<file path="src/rtl/pipe_ctrl.sv">
// Pipeline sequencing controller: load-use bubbles, multi-cycle EX holds,
// taken-branch PC redirect with wrong-path flush, and stall/flush counters.
module pipe_ctrl #(
    parameter int MULTI_CYCLES = 4,
    parameter int CNT_W        = 32
) (
    input  logic             clk,
    input  logic             rst,
    input  logic             id_valid,
    input  logic [4:0]       id_rs1,
    input  logic [4:0]       id_rs2,
    input  logic             id_use_rs1,
    input  logic             id_use_rs2,
    input  logic             ex_valid,
    input  logic [4:0]       ex_rd,
    input  logic             ex_is_load,
    input  logic             ex_multi,
    input  logic             ex_taken,
    input  logic [31:0]      ex_target,
    output logic             stall_if,
    output logic             stall_id,
    output logic             stall_ex,
    output logic             flush_id,
    output logic             bubble_ex,
    output logic             pc_redirect,
    output logic [31:0]      pc_target,
    output logic             misalign,
    output logic             ex_done,
    output logic [CNT_W-1:0] stall_cnt,
    output logic [CNT_W-1:0] flush_cnt
);

    typedef enum logic [1:0] {RUN, MULTI, REDIRECT} state_t;

    localparam logic [7:0]       CNT_LOAD = 8'(MULTI_CYCLES - 2);
    localparam logic [CNT_W-1:0] CNT_ONE  = {{(CNT_W-1){1'b0}}, 1'b1};

    state_t     state, state_nxt;
    logic [7:0] cnt, cnt_nxt;
    logic       branch, aligned, multi_start, load_use;

    assign branch      = ex_valid & ex_taken;
    assign aligned     = (ex_target[1:0] == 2'b00);
    assign multi_start = ex_valid & ex_multi;
    assign load_use    = ex_valid & ex_is_load & (ex_rd != 5'd0) & id_valid &
                         ((id_use_rs1 & (id_rs1 == ex_rd)) |
                          (id_use_rs2 & (id_rs2 == ex_rd)));

    always_ff @(posedge clk) begin
        if (rst) begin
            state <= RUN;
            cnt   <= 8'd0;
        end else begin
            state <= state_nxt;
            cnt   <= cnt_nxt;
        end
    end

    always_comb begin
        state_nxt = state;
        cnt_nxt   = cnt;
        case (state)
            RUN: begin
                if (branch) begin
                    if (aligned) state_nxt = REDIRECT;
                end else if (multi_start) begin
                    state_nxt = MULTI;
                    cnt_nxt   = CNT_LOAD;
                end
            end
            MULTI: begin
                if (cnt != 8'd0) cnt_nxt = cnt - 8'd1;
                else             state_nxt = RUN;
            end
            REDIRECT: state_nxt = RUN;
            default:  state_nxt = RUN;
        endcase
    end

    // Outputs are forced low while rst is high so nothing leaks out mid-reset.
    always_comb begin
        stall_if    = 1'b0;
        stall_id    = 1'b0;
        stall_ex    = 1'b0;
        flush_id    = 1'b0;
        bubble_ex   = 1'b0;
        pc_redirect = 1'b0;
        misalign    = 1'b0;
        ex_done     = 1'b0;
        if (!rst) begin
            case (state)
                RUN: begin
                    if (branch) begin
                        if (aligned) begin
                            flush_id  = 1'b1;
                            bubble_ex = 1'b1;
                        end else begin
                            misalign  = 1'b1;
                        end
                    end else if (multi_start) begin
                        stall_if = 1'b1;
                        stall_id = 1'b1;
                        stall_ex = 1'b1;
                    end else if (load_use) begin
                        stall_if  = 1'b1;
                        stall_id  = 1'b1;
                        bubble_ex = 1'b1;
                    end
                end
                MULTI: begin
                    if (cnt != 8'd0) begin
                        stall_if = 1'b1;
                        stall_id = 1'b1;
                        stall_ex = 1'b1;
                    end else begin
                        ex_done  = 1'b1;
                    end
                end
                REDIRECT: begin
                    pc_redirect = 1'b1;
                    flush_id    = 1'b1;
                    bubble_ex   = 1'b1;
                end
                default: ;
            endcase
        end
    end

    always_ff @(posedge clk) begin
        if (rst) begin
            pc_target <= 32'd0;
            stall_cnt <= '0;
            flush_cnt <= '0;
        end else begin
            if (state == RUN && branch && aligned) pc_target <= ex_target;
            if (stall_if) stall_cnt <= stall_cnt + CNT_ONE;
            if (flush_id) flush_cnt <= flush_cnt + CNT_ONE;
        end
    end

endmodule

</file>
<file path="config.mk">
export PLATFORM = ihp-sg13g2
export DESIGN_NAME = pipe_ctrl
export DESIGN_NICKNAME = d
export VERILOG_FILES = /design/src/rtl/pipe_ctrl.sv
export SDC_FILE = /design/constraint.sdc
export NUM_CORES = 1
export LEC_CHECK = 0
export BUFFER_PORTS_ARGS = -buffer_cell sg13g2_buf_2
export CORE_MARGIN = 22
export CORE_UTILIZATION = 40
export CTS_BUF_LIST = sg13g2_buf_8
export DETAILED_ROUTE_END_ITERATION = 6
export GPL_ROUTABILITY_DRIVEN = 0
export PLACE_DENSITY_LB_ADDON = 0.15
export SYNTH_ARGS = -nofsm -noshare
export SYNTH_HDL_FRONTEND = slang
export SYNTH_SLANG_ARGS = --single-unit
</file>
<file path="constraint.sdc">
create_clock -name clk -period 1.7 [get_ports clk]
set_clock_uncertainty 0.2 [all_clocks]
set_input_delay 0.085 -clock clk [delete_from_list [all_inputs] [get_ports clk]]
set_output_delay 0.085 -clock clk [all_outputs]
set_load 0.02 [all_outputs]
</file>
Word level (Yosys, flattened, before mapping):

Cells that the tools add are included.

* input bits: 56
* output and inout bits: 104
* word-level logic and storage cells: 72
* bits in registers: 106

* $add $sub $neg: 3
* equal/unequal tests: 10
* bitwise logic cells: 9
* reductions and logical operators: 9
* multiplexer cells: 36

Operators with widths (count)
* $add 32x1->32 const B: 2
* $mux 8: 3
* $mux 1: 23
* $pmux 8 s2: 1
* $eq 5x5->1: 2
* $and 1x1->1: 8
* $mux 2: 4
* $ne 2x2->1 const B: 4
* $pmux 1 s2: 4
* $reduce_bool 8->1: 1
* $sub 8x1->8 const B: 1
* $ne 3x3->1 const B: 2
* $reduce_bool 5->1: 1
* $logic_not 2->1: 2
* $pmux 2 s2: 1
* $reduce_and 4->1: 1
* $reduce_and 3->1: 1
* $eq 2x1->1 const B: 1
* $eq 2x2->1 const B: 1
* $logic_and 1x1->1: 2
* $reduce_bool 2->1: 1
* $or 1x1->1: 1

Longest topological paths before layout:

Gate-level depths: netlist (run 1).

* word-level depth: 9
* gate-level depth with buffers: 9

Worst setup path before layout (run 1):

Ideal clock, no wire load.

* path type: reg2reg
* from: register flush_cnt[9]
* to: register flush_cnt[23]
* cell stages (with the launch flop): 9
* arrival time: 1.166 ns
* path buffers: 2
* slack: 0.210 ns
* required time: 1.376 ns
* cells stage by stage: dfrbpq_1 -> nand4_1 -> nor4_1 -> o21ai_1 -> buf_4 -> buf_4 -> nor4_1 -> xnor2_1 -> nor2_1

* word-level cells in the longest chain between the ends: 1

RTL lines
* from (decl): RTL line 30 `output logic [CNT_W-1:0] flush_cnt`
* from (signal assigned): RTL line 137 `if (flush_id) flush_cnt <= flush_cnt + CNT_ONE;`
* $add 32x1->32: RTL line 137

No other way between the ends.
A chain may end at the register's enable or synchronous reset.

Worst setup path after layout (run 1):

* from: input rst
* to: register stall_cnt[26]

* word-level cells in the longest chain between the ends: 1

RTL lines
* from (decl): RTL line 8 `input logic rst,`
* $mux 1: RTL line 90 `if (!rst) begin`
* to (signal assigned): RTL line 136 `if (stall_if) stall_cnt <= stall_cnt + CNT_ONE;`
* to (decl): RTL line 29 `output logic [CNT_W-1:0] stall_cnt,`

Parallel ways exist; a longest one is shown, timed or not.

==> metrics, run 1 <==
main combinational cell family by area after synthesis simple AND/OR/NAND/NOR gates; sw power 0.769 mW; Sw Ratio 0.152; most frequent cells in the layout 166 x buf_2, 106 x dfrbpq_1, 106 x tiehi; Die Wd 204 um; mean post-synth cell area 16.0 um^2; core area between 0.02 and 0.03 mm^2; mux share of post-synthesis cell area 0.0107; tap cell count 0; Clock Path Buffers 2; combinational share of power 0.057; Tmin final 1610 ps; Max VDD drop a little under 8 mV; DRC 0; Post-Synthesis Cells ~640; Ys Warns 1; DR vias/cell 5.25; pwr dens 372 mW/mm^2; Metal2 Use GR 0.194; final wirelength ~22 mm; max_slew headroom 0.875; Starting Density 0.403; num ports 160; CP Class in -> reg; IO buf count 159; CP Max Fanout 8; vias in the first global route 5176; Die H 204 um; Netlist Area Pre-Place around 0.01 mm^2; # rows 42; Data arrival, critical path between 1500 and 2000 ps; Hold Vio Cnt, Final 0; CTS H-Tree Depth 4; Worst Path Required 1610 ps; CTS clk-pin slew, worst paths 30 ps; ANT cells 0; RSZ-0062 raised after global routing false; P&R area growth vs syn 33.2%; # nets final 1031; fillers around 1500; P_leak roughly 790 nW; sum of negative setup slack 0 ps; Worst Path Buf+Inv 3; failing checks max-fanout violations; most used cell, CP buf_2; FF+latch count, synth 106; XOR/XNOR Fraction of Synth Area 0.0513; setup violators final 0; WL per Instance 22.5 um; CTS Buf Count 17; sequential fraction of the synthesis area 0.509; Worst path top cell family by delay simple AND/OR/NAND/NOR gates; hold crit path type in -> reg; fin crit share 0.949; status complete, but fails checks; Clk pwr share 0.267; count of different cell masters after synthesis 32; power share of the sequential group 0.676; largest area contributor in the netlist dfrbpq_1; Slew @ Worst Pin 314 ps; drt pass-1 iters 4; worst skew pair latency 240 ps; initial antenna violation count 0; Pwr Total between 5 and 6 mW; via count 5140; internal cell power 4.28 mW; first-pass GRT wire length 33.9 mm; Congestion Overflow GR 0; TritonCTS clock tree done; largest cells by area after synthesis dfrbpq_1 51%, a21oi_1 6.1%, nand2_1 5.1%; Compound-Gate Fraction of Synth Area 0.116; Yosys top cell area share 0.509; maximum clock rate 620 MHz; # clock sinks 106; crit path launch type input pin; CTS Root Cell buf_8; antenna-violating nets left 0; max-fanout violation count 1; Slew Viols, Final 0; violation count after the first detailed-routing iteration approximately 200; detailed-placement wirelength estimate 17.7 mm; GRT Util Overall 0.0706; slowest CP cell dlygate4sd3_1; fraction of layout cells with a size suffix above 1 0.215; full die area 0.0415 mm^2; Crit path largest cell delay about 360 ps; pin count of the biggest net entering global routing 17; critical-path cell list dlygate4sd3_1 > buf_2 > nand2b_1 > nor3_2 > nand4_1 > buf_2 > nor4_2 > nand3_1 > a21oi_1; max cap viols 0; simple-gate share of the synthesized area 0.252; Metal4 Use GR 0; GRT Metal3 Usage 0.0991; most common cell after layout, fill and taps aside buf_2; layer with the highest usage Metal2; CP endpoint kind flip-flop
[kinds of logic (layout without fill, tap and decap cells)]
kind of cell / after synthesis / in the layout
buffers and inverters: 89 / 326
xor gates and xnor gates: 36 / 36
DFF: 106 / 106
other: 1 / 106
muxes: 6 / 6
AOI/OAI and AO/OA: 117 / 117
and+or+nand+nor: 282 / 282
[state kept, by name, indices dropped and copies added, names as in the netlist]
register,count
stall_cnt,32
state,2
flush_cnt,32
cnt,8
pc_target,32
[final cells by class]
| cell class | count | area [um^2] | area share |
|---|---|---|---|
| flip-flops and latches | 106 | 5190 | 0.383 |
| multi-input cells | 441 | 4420 | 0.326 |
| repair buffers | 255 | 2500 | 0.184 |
| tie cells | 106 | 769 | 0.0567 |
| clock buffers | 17 | 401 | 0.0295 |
| inverters | 48 | 261 | 0.0192 |
| clock inverters | 6 | 32.7 | 0.00241 |
[worst register-to-register path: cells and delay by family, from the launching register on]
family,cells,stage delay [ps]
XOR/XNOR,1,100
buffers and inverters,2,210
flip-flops,1,210
AO/OA/AOI/OAI,1,110
AND/OR/NAND/NOR,4,670
[metrics by stage]
| step | util | cell area [um^2] | std cells | hold slack, ps | setup WS (ps) |
|---|---|---|---|---|---|
| after floorplan | - | 11000 | 742 | -9.24 | 210 |
| after global placement | 0.493 | 12500 | 913 | 57.6 | 83.3 |
| after detailed placement | 0.493 | 12500 | 913 | 63.1 | 39.3 |
| after CTS | 0.532 | 13500 | 969 | 33.3 | 12.4 |
| after global routing | 0.537 | 13600 | 979 | 71.7 | 1.49 |
| final | 0.537 | 13600 | 979 | 54.9 | 86.7 |
[synth_stat cells]
cell type,n
a21o_1,30
a21oi_1,68
a21oi_2,1
a22oi_1,4
and2_1,11
and3_1,3
and4_1,1
buf_1,27
buf_2,11
buf_4,2
buf_8,1
dfrbpq_1,106
inv_1,48
mux2_1,6
nand2_1,71
nand2_2,1
nand2b_1,7
nand3_1,48
nand4_1,12
nor2_1,55
nor2b_1,11
nor3_1,25
nor3_2,8
nor4_1,14
nor4_2,8
o21ai_1,14
or2_1,4
or3_1,1
or4_1,2
tiehi,1
xnor2_1,25
xor2_1,11
[timing repair]
| action | CTS | global route |
|---|---|---|
| hold buffers | 33 | 0 |
| pin swaps | 0 | 7 |
| setup buffers | 0 | 11 |
| setup endpoints to repair | 3 | 43 |
| gates resized for setup | 2 | 10 |
| endpoints found under the hold margin | 34 | 0 |
[path summary, 6_finish.rpt]
kind / from / end / slack (ps) / cells after the start
hold reg to reg: pc_target[0]$_SDFFE_PP0P_ / pc_target[0]$_SDFFE_PP0P_ / 90 / 1
setup reg to reg: state[1]$_SDFFE_PP0P_ / flush_cnt[24]$_SDFFE_PP0P_ / 90 / 8
setup / recovery: rst / stall_cnt[26]$_SDFFE_PP0P_ / 90 / 9
hold / removal: id_valid / stall_cnt[0]$_SDFFE_PP0P_ / 50 / 7
[routing by layer]
layer	wire length (um)	part of all wire
Metal2	13200	0.60
Metal3	8420	0.38
Metal4	406	0.018
Metal5	0	0
[power groups by stage]
stage,registers [mW],clock network (mW),logic [mW]
after CTS,3.41,1.40,0.278
after global routing,3.41,1.48,0.319
after floorplan,3.46,0,0.122
after detailed placement,3.45,0,0.231
final,3.41,1.35,0.288
after global placement,3.45,0,0.227
No activity file was read; power rests on OpenSTA's default activity.
==> inputs of run 2 (changes only) <==
--- a/config.mk
+++ b/config.mk
@@ -12,6 +12,7 @@
 export DETAILED_ROUTE_END_ITERATION = 6
 export GPL_ROUTABILITY_DRIVEN = 0
 export PLACE_DENSITY_LB_ADDON = 0.15
+export RECOVER_POWER = 100
 export SYNTH_ARGS = -nofsm -noshare
 export SYNTH_HDL_FRONTEND = slang
 export SYNTH_SLANG_ARGS = --single-unit
==> run 2 against run 1 <==
Net effect: the run still ends with max-fanout violations unresolved; total power barely moved; via count fell by 0.45%; design area fell by 1.4%; first-iteration DRC count fell by 16%; non-clock buffer count did not move; sequential power barely moved; wire length fell by 0.19%; setup slack got worse by 2.4 ps; combinational power barely moved.
==> metrics, run 2 (synthesis results as in run 1) <==
status complete, but fails checks; failing checks max-fanout violations; wire length on Metal2 13.4 mm; # nets final 1031; # rows 42; fraction of layout cells with a size suffix above 1 0.111; Hold Vio Cnt, Final 0; Final WS setup 84.3 ps; largest registers flush_cnt x32, pc_target x32, stall_cnt x32; detailed-placement wirelength estimate 17.7 mm; CP endpoint kind flip-flop; CTS Root Cell buf_8; IO buf count 159; Worst Path Required 1610 ps; vias in the first global route 5176; setup violators final 0; CP Class in -> reg; Die H approximately 200 um; first-pass GRT wire length about 34 mm; WL per Instance 22.5 um; max cap viols 0; Starting Density 0.403; crit path launch type input pin; most common cell after layout, fill and taps aside buf_1; P&R area growth vs syn 31.3%; WHS roughly 56 ps; # clock sinks between 100 and 150; P_leak 789 nW; CTS Buf Count 17; via count 5117; antenna-violating nets left 0; Die Wd 204 um; DRC 0; fin crit share 0.950; pwr dens 377 mW/mm^2; Pwr Total 5.04 mW; Congestion Overflow GR 0; worst skew pair latency 230 ps; violation count after the first detailed-routing iteration roughly 170; GRT Util Overall 0.0706; sum of negative setup slack 0 ps; full die area approximately 0.041 mm^2; maximum clock rate 619 MHz; initial antenna violation count 0; TritonCTS clock tree done; drt pass-1 iters 4; Multi-input gate area 0.00442 mm^2; max_slew headroom 0.875; core area 0.0253 mm^2; Metal3 Wirelength 8.40 mm; worst slack, placed 39.3 ps; CTS H-Tree Depth 4; final wirelength 22.0 mm; Sequential Area 0.00519 mm^2; tap cell count 0; hold crit path type in -> reg; pin count of the biggest net entering global routing 17; num ports 160; Reg2Reg Setup Slack 90 ps; CP Max Fanout 8; fillers 1508; most frequent cells in the layout 153 x buf_1, 106 x dfrbpq_1, 106 x tiehi; wire length on Metal4 273 um; CTS clk-pin slew, worst paths 30 ps; Slew Viols, Final 0; Slew @ Worst Pin 314 ps; Max VDD drop 3.76 mV; Tmin final roughly 1600 ps; Clock Path Buffers 2; ANT cells 0; DR vias/cell 5.23; Data arrival, critical path 1520 ps; max-fanout violation count 1
==> run 2: cell types whose count changed in the layout (fill, tap and decap cells not counted) <==
cell   previous run  this run
buf_1            52       153
buf_2           166        66
buf_4             2         1
==> run 2: final timing paths <==
path,startpoint,to,depth (start not counted)
max,rst,stall_cnt[26]$_SDFFE_PP0P_,9
min,id_valid,stall_cnt[0]$_SDFFE_PP0P_,7
max reg2reg,state[1]$_SDFFE_PP0P_,flush_cnt[24]$_SDFFE_PP0P_,8
min reg2reg,pc_target[0]$_SDFFE_PP0P_,pc_target[0]$_SDFFE_PP0P_,1
==> run 2: timing repair <==
| action | in CTS | in global routing |
|---|---|---|
| resized for setup | 2 | 10 |
| pin swaps | 0 | 7 |
| hold endpoints to repair | 34 | 0 |
| setup endpoints to repair | 3 | 43 |
| hold buffers | 33 | 0 |
| setup buffers | 0 | 11 |
==> run 2: per-layer routing <==
metal   up-vias  part of all wire  GRT usage
Metal3       68              0.38     0.0991
Metal2     2248              0.61      0.194
Metal4        0             0.012          0
Metal5        -                 0          0
Metal1     2801                 -          -
==> run 2: through the flow <==
step	cell area (um^2)	utilization	cells
3_5_place_dp	12500	0.493	913
5_1_grt	13400	0.529	979
4_1_cts	13500	0.532	969
6_report	13400	0.529	979
3_3_place_gp	12500	0.493	913
2_1_floorplan	11000	-	742
==> run 2: cell type report <==
type / count / area share
Multi-Input combinational cell: 441 / 0.330
Sequential cell: 106 / 0.388
Clock buffer: 17 / 0.0300
Timing Repair Buffer: 255 / 0.172
Tie cell: 106 / 0.0575
Clock inverter: 6 / 0.00244
Inverter: 48 / 0.0195
==> run 2: worst max-delay path: stages <==
cell	delay, ps
dlygate4sd3_1	360
buf_2	130
nand2b_1	140
nor3_2	150
nand4_1	160
buf_2	150
nor4_2	160
nand3_1	110
a21oi_1	80
==> run 2: power by group <==
part | total (mW) | switching (mW) | internal [mW]
clock | 1.35 | 0.605 | 0.740
sequential | 3.41 | 0.0106 | 3.40
combinational | 0.285 | 0.154 | 0.131
==> inputs of run 3 (changes only) <==
--- a/config.mk
+++ b/config.mk
@@ -5,7 +5,7 @@
 export SDC_FILE = /design/constraint.sdc
 export NUM_CORES = 1
 export LEC_CHECK = 0
-export BUFFER_PORTS_ARGS = -buffer_cell sg13g2_buf_2
+export BUFFER_PORTS_ARGS = -buffer_cell sg13g2_buf_4
 export CORE_MARGIN = 22
 export CORE_UTILIZATION = 40
 export CTS_BUF_LIST = sg13g2_buf_8
==> constraint.sdc (replaced) <==
create_clock -name clk -period 1.8 [get_ports clk]
set_clock_uncertainty 0.2 [all_clocks]
set_input_delay 0.09 -clock clk [delete_from_list [all_inputs] [get_ports clk]]
set_output_delay 0.09 -clock clk [all_outputs]
set_load 0.02 [all_outputs]
==> run 3 against run 2 <==
Net effect: the flow still finishes with violations (max-fanout violations); clock power down 6%; final cell count down 0.72%; sequential power down 6%; wire length up 1.8%; setup slack better by 31 ps; clock-buffer cell count unchanged; sequential share of layout area down 0.68 points; die area unchanged; sequential cell count unchanged; critical path type is now in -> out; highest routed layer unchanged.
==> metrics, run 3 (synthesis results as in run 1) <==
core area 0.0253 mm^2; failing checks max-fanout violations; final wirelength 22.4 mm; maximum clock rate 594 MHz; num ports 160; first-pass GRT wire length between 30 and 40 mm; Worst Path Required between 1500 and 2000 ps; # rows 42; max-fanout violation count 1; dpl cells between 900 and 1000; CTS clk-pin slew, worst paths 30 ps; hold path depth 7; Slew Viols, Final 0; Data arrival, critical path 1390 ps; most common cell after layout, fill and taps aside buf_1; Die Wd 204 um; max cap viols 0; TritonCTS clock tree done; Hold Vio Cnt, Final 0; P&R area growth vs syn 33.6%; GRT Util Overall 0.0722; vias in the first global route 5261; R2R depth 9; fin crit share 0.936; drt pass-1 iters 5; P_leak 788 nW; full die area 0.0415 mm^2; Congestion Overflow GR 0; pin count of the biggest net entering global routing 17; Tmin final 1680 ps; worst slack, placed 119 ps; tap cell count 0; pwr dens 351 mW/mm^2; via count 5129; Final WS setup 115 ps; CP Max Fanout 6; largest registers flush_cnt x32, pc_target x32, stall_cnt x32; crit path launch type input pin; WL per Instance ~23 um; CP Class in -> out; max_slew headroom 0.876; initial antenna violation count 0; worst skew pair latency ~230 ps; WHS 52.4 ps; Max VDD drop 2.91 mV; Die H 204 um; reg2reg start cnt[1]$_SDFFE_PP0P_; Slew @ Worst Pin ~310 ps; setup violators final 0; non-filler cells, final 972; r2r endpoint stall_cnt[16]$_SDFFE_PP0P_; DR vias/cell between 5 and 6; CTS Buf Count 17; ANT cells 0; HP Start id_valid; # nets final a little over 1000; # clock sinks 106; hold path endpoint stall_cnt[0]$_SDFFE_PP0P_; Clock Path Buffers 2; violation count after the first detailed-routing iteration 233; sum of negative setup slack 0 ps; fraction of layout cells with a size suffix above 1 0.104; wire length on Metal4 431 um; hold crit path type in -> reg; DRC 0; CTS Root Cell buf_8; fillers 1467; CP endpoint kind output pin; Metal3 Wirelength ~8.6 mm; Reg2Reg Setup Slack roughly 130 ps; IO buf count about 160; detailed-placement wirelength estimate 18.0 mm; Starting Density 0.403; Pwr Total between 4 and 5 mW; most frequent cells in the layout 151 x buf_1, 106 x dfrbpq_1, 106 x tiehi; antenna-violating nets left 0; wire length on Metal2 roughly 13 mm; status complete, but fails checks; CTS H-Tree Depth 4
run 3: area by class of cell:
cell class | count | area [um^2] | share of cell area
Sequential cell | 106 | 5190 | 0.381
Multi-Input combinational cell | 441 | 4410 | 0.323
Clock buffer | 17 | 401 | 0.0294
Inverter | 48 | 261 | 0.0192
Tie cell | 106 | 769 | 0.0565
Timing Repair Buffer | 248 | 2560 | 0.188
Clock inverter | 6 | 32.7 | 0.00240
run 3: worst max-delay path by stage:
stage	cells past startpoint	slack, ps	endpoint	from
2_1_floorplan	8	310	flush_cnt[23]$_SDFFE_PP0P_	flush_cnt[9]$_SDFFE_PP0P_
3_3_place_gp	9	160	stall_cnt[15]$_SDFFE_PP0P_	cnt[1]$_SDFFE_PP0P_
3_5_place_dp	9	120	stall_cnt[16]$_SDFFE_PP0P_	cnt[1]$_SDFFE_PP0P_
4_1_cts	6	80	ex_done	cnt[0]$_SDFFE_PP0P_
5_1_grt	9	-1	stall_ex	ex_taken
6_report	9	120	stall_id	ex_taken
run 3: layer usage:
| layer | GRT usage | part of all wire | vias up |
|---|---|---|---|
| Metal1 | - | - | 2795 |
| Metal2 | 0.199 | 0.60 | 2263 |
| Metal3 | 0.0998 | 0.38 | 71 |
| Metal4 | 0.00160 | 0.019 | 0 |
| Metal5 | 0 | 0 | - |
run 3: per-stage QoR:
stage                     area [um^2]  utilization
final                           13600        0.538
after global routing            13600        0.538
after CTS                       14300        0.566
after detailed placement        13300        0.527
after global placement          13300        0.527
after floorplan                 11000            -
run 3: worst max-delay path, cell delays in order:
cell	delay [ps]
dlygate4sd3_1	370
buf_4	80
nand2_1	90
and4_1	200
buf_1	150
nor2_1	80
o21ai_1	60
and2_1	130
buf_1	140
run 3: repair_timing:
action | 4_1_cts | 5_1_grt
setup buffers | 0 | 5
endpoints found under the hold margin | 32 | 0
hold buffers | 33 | 0
gates resized for setup | 1 | 2
pin swaps | 0 | 1
setup endpoints to repair | 1 | 10
run 3: power breakdown:
group	internal, mW	switching (mW)	total (mW)
sequential	3.21	0.00982	3.22
clock	0.699	0.570	1.27
combinational	0.146	0.146	0.292
total	4.06	0.725	4.78
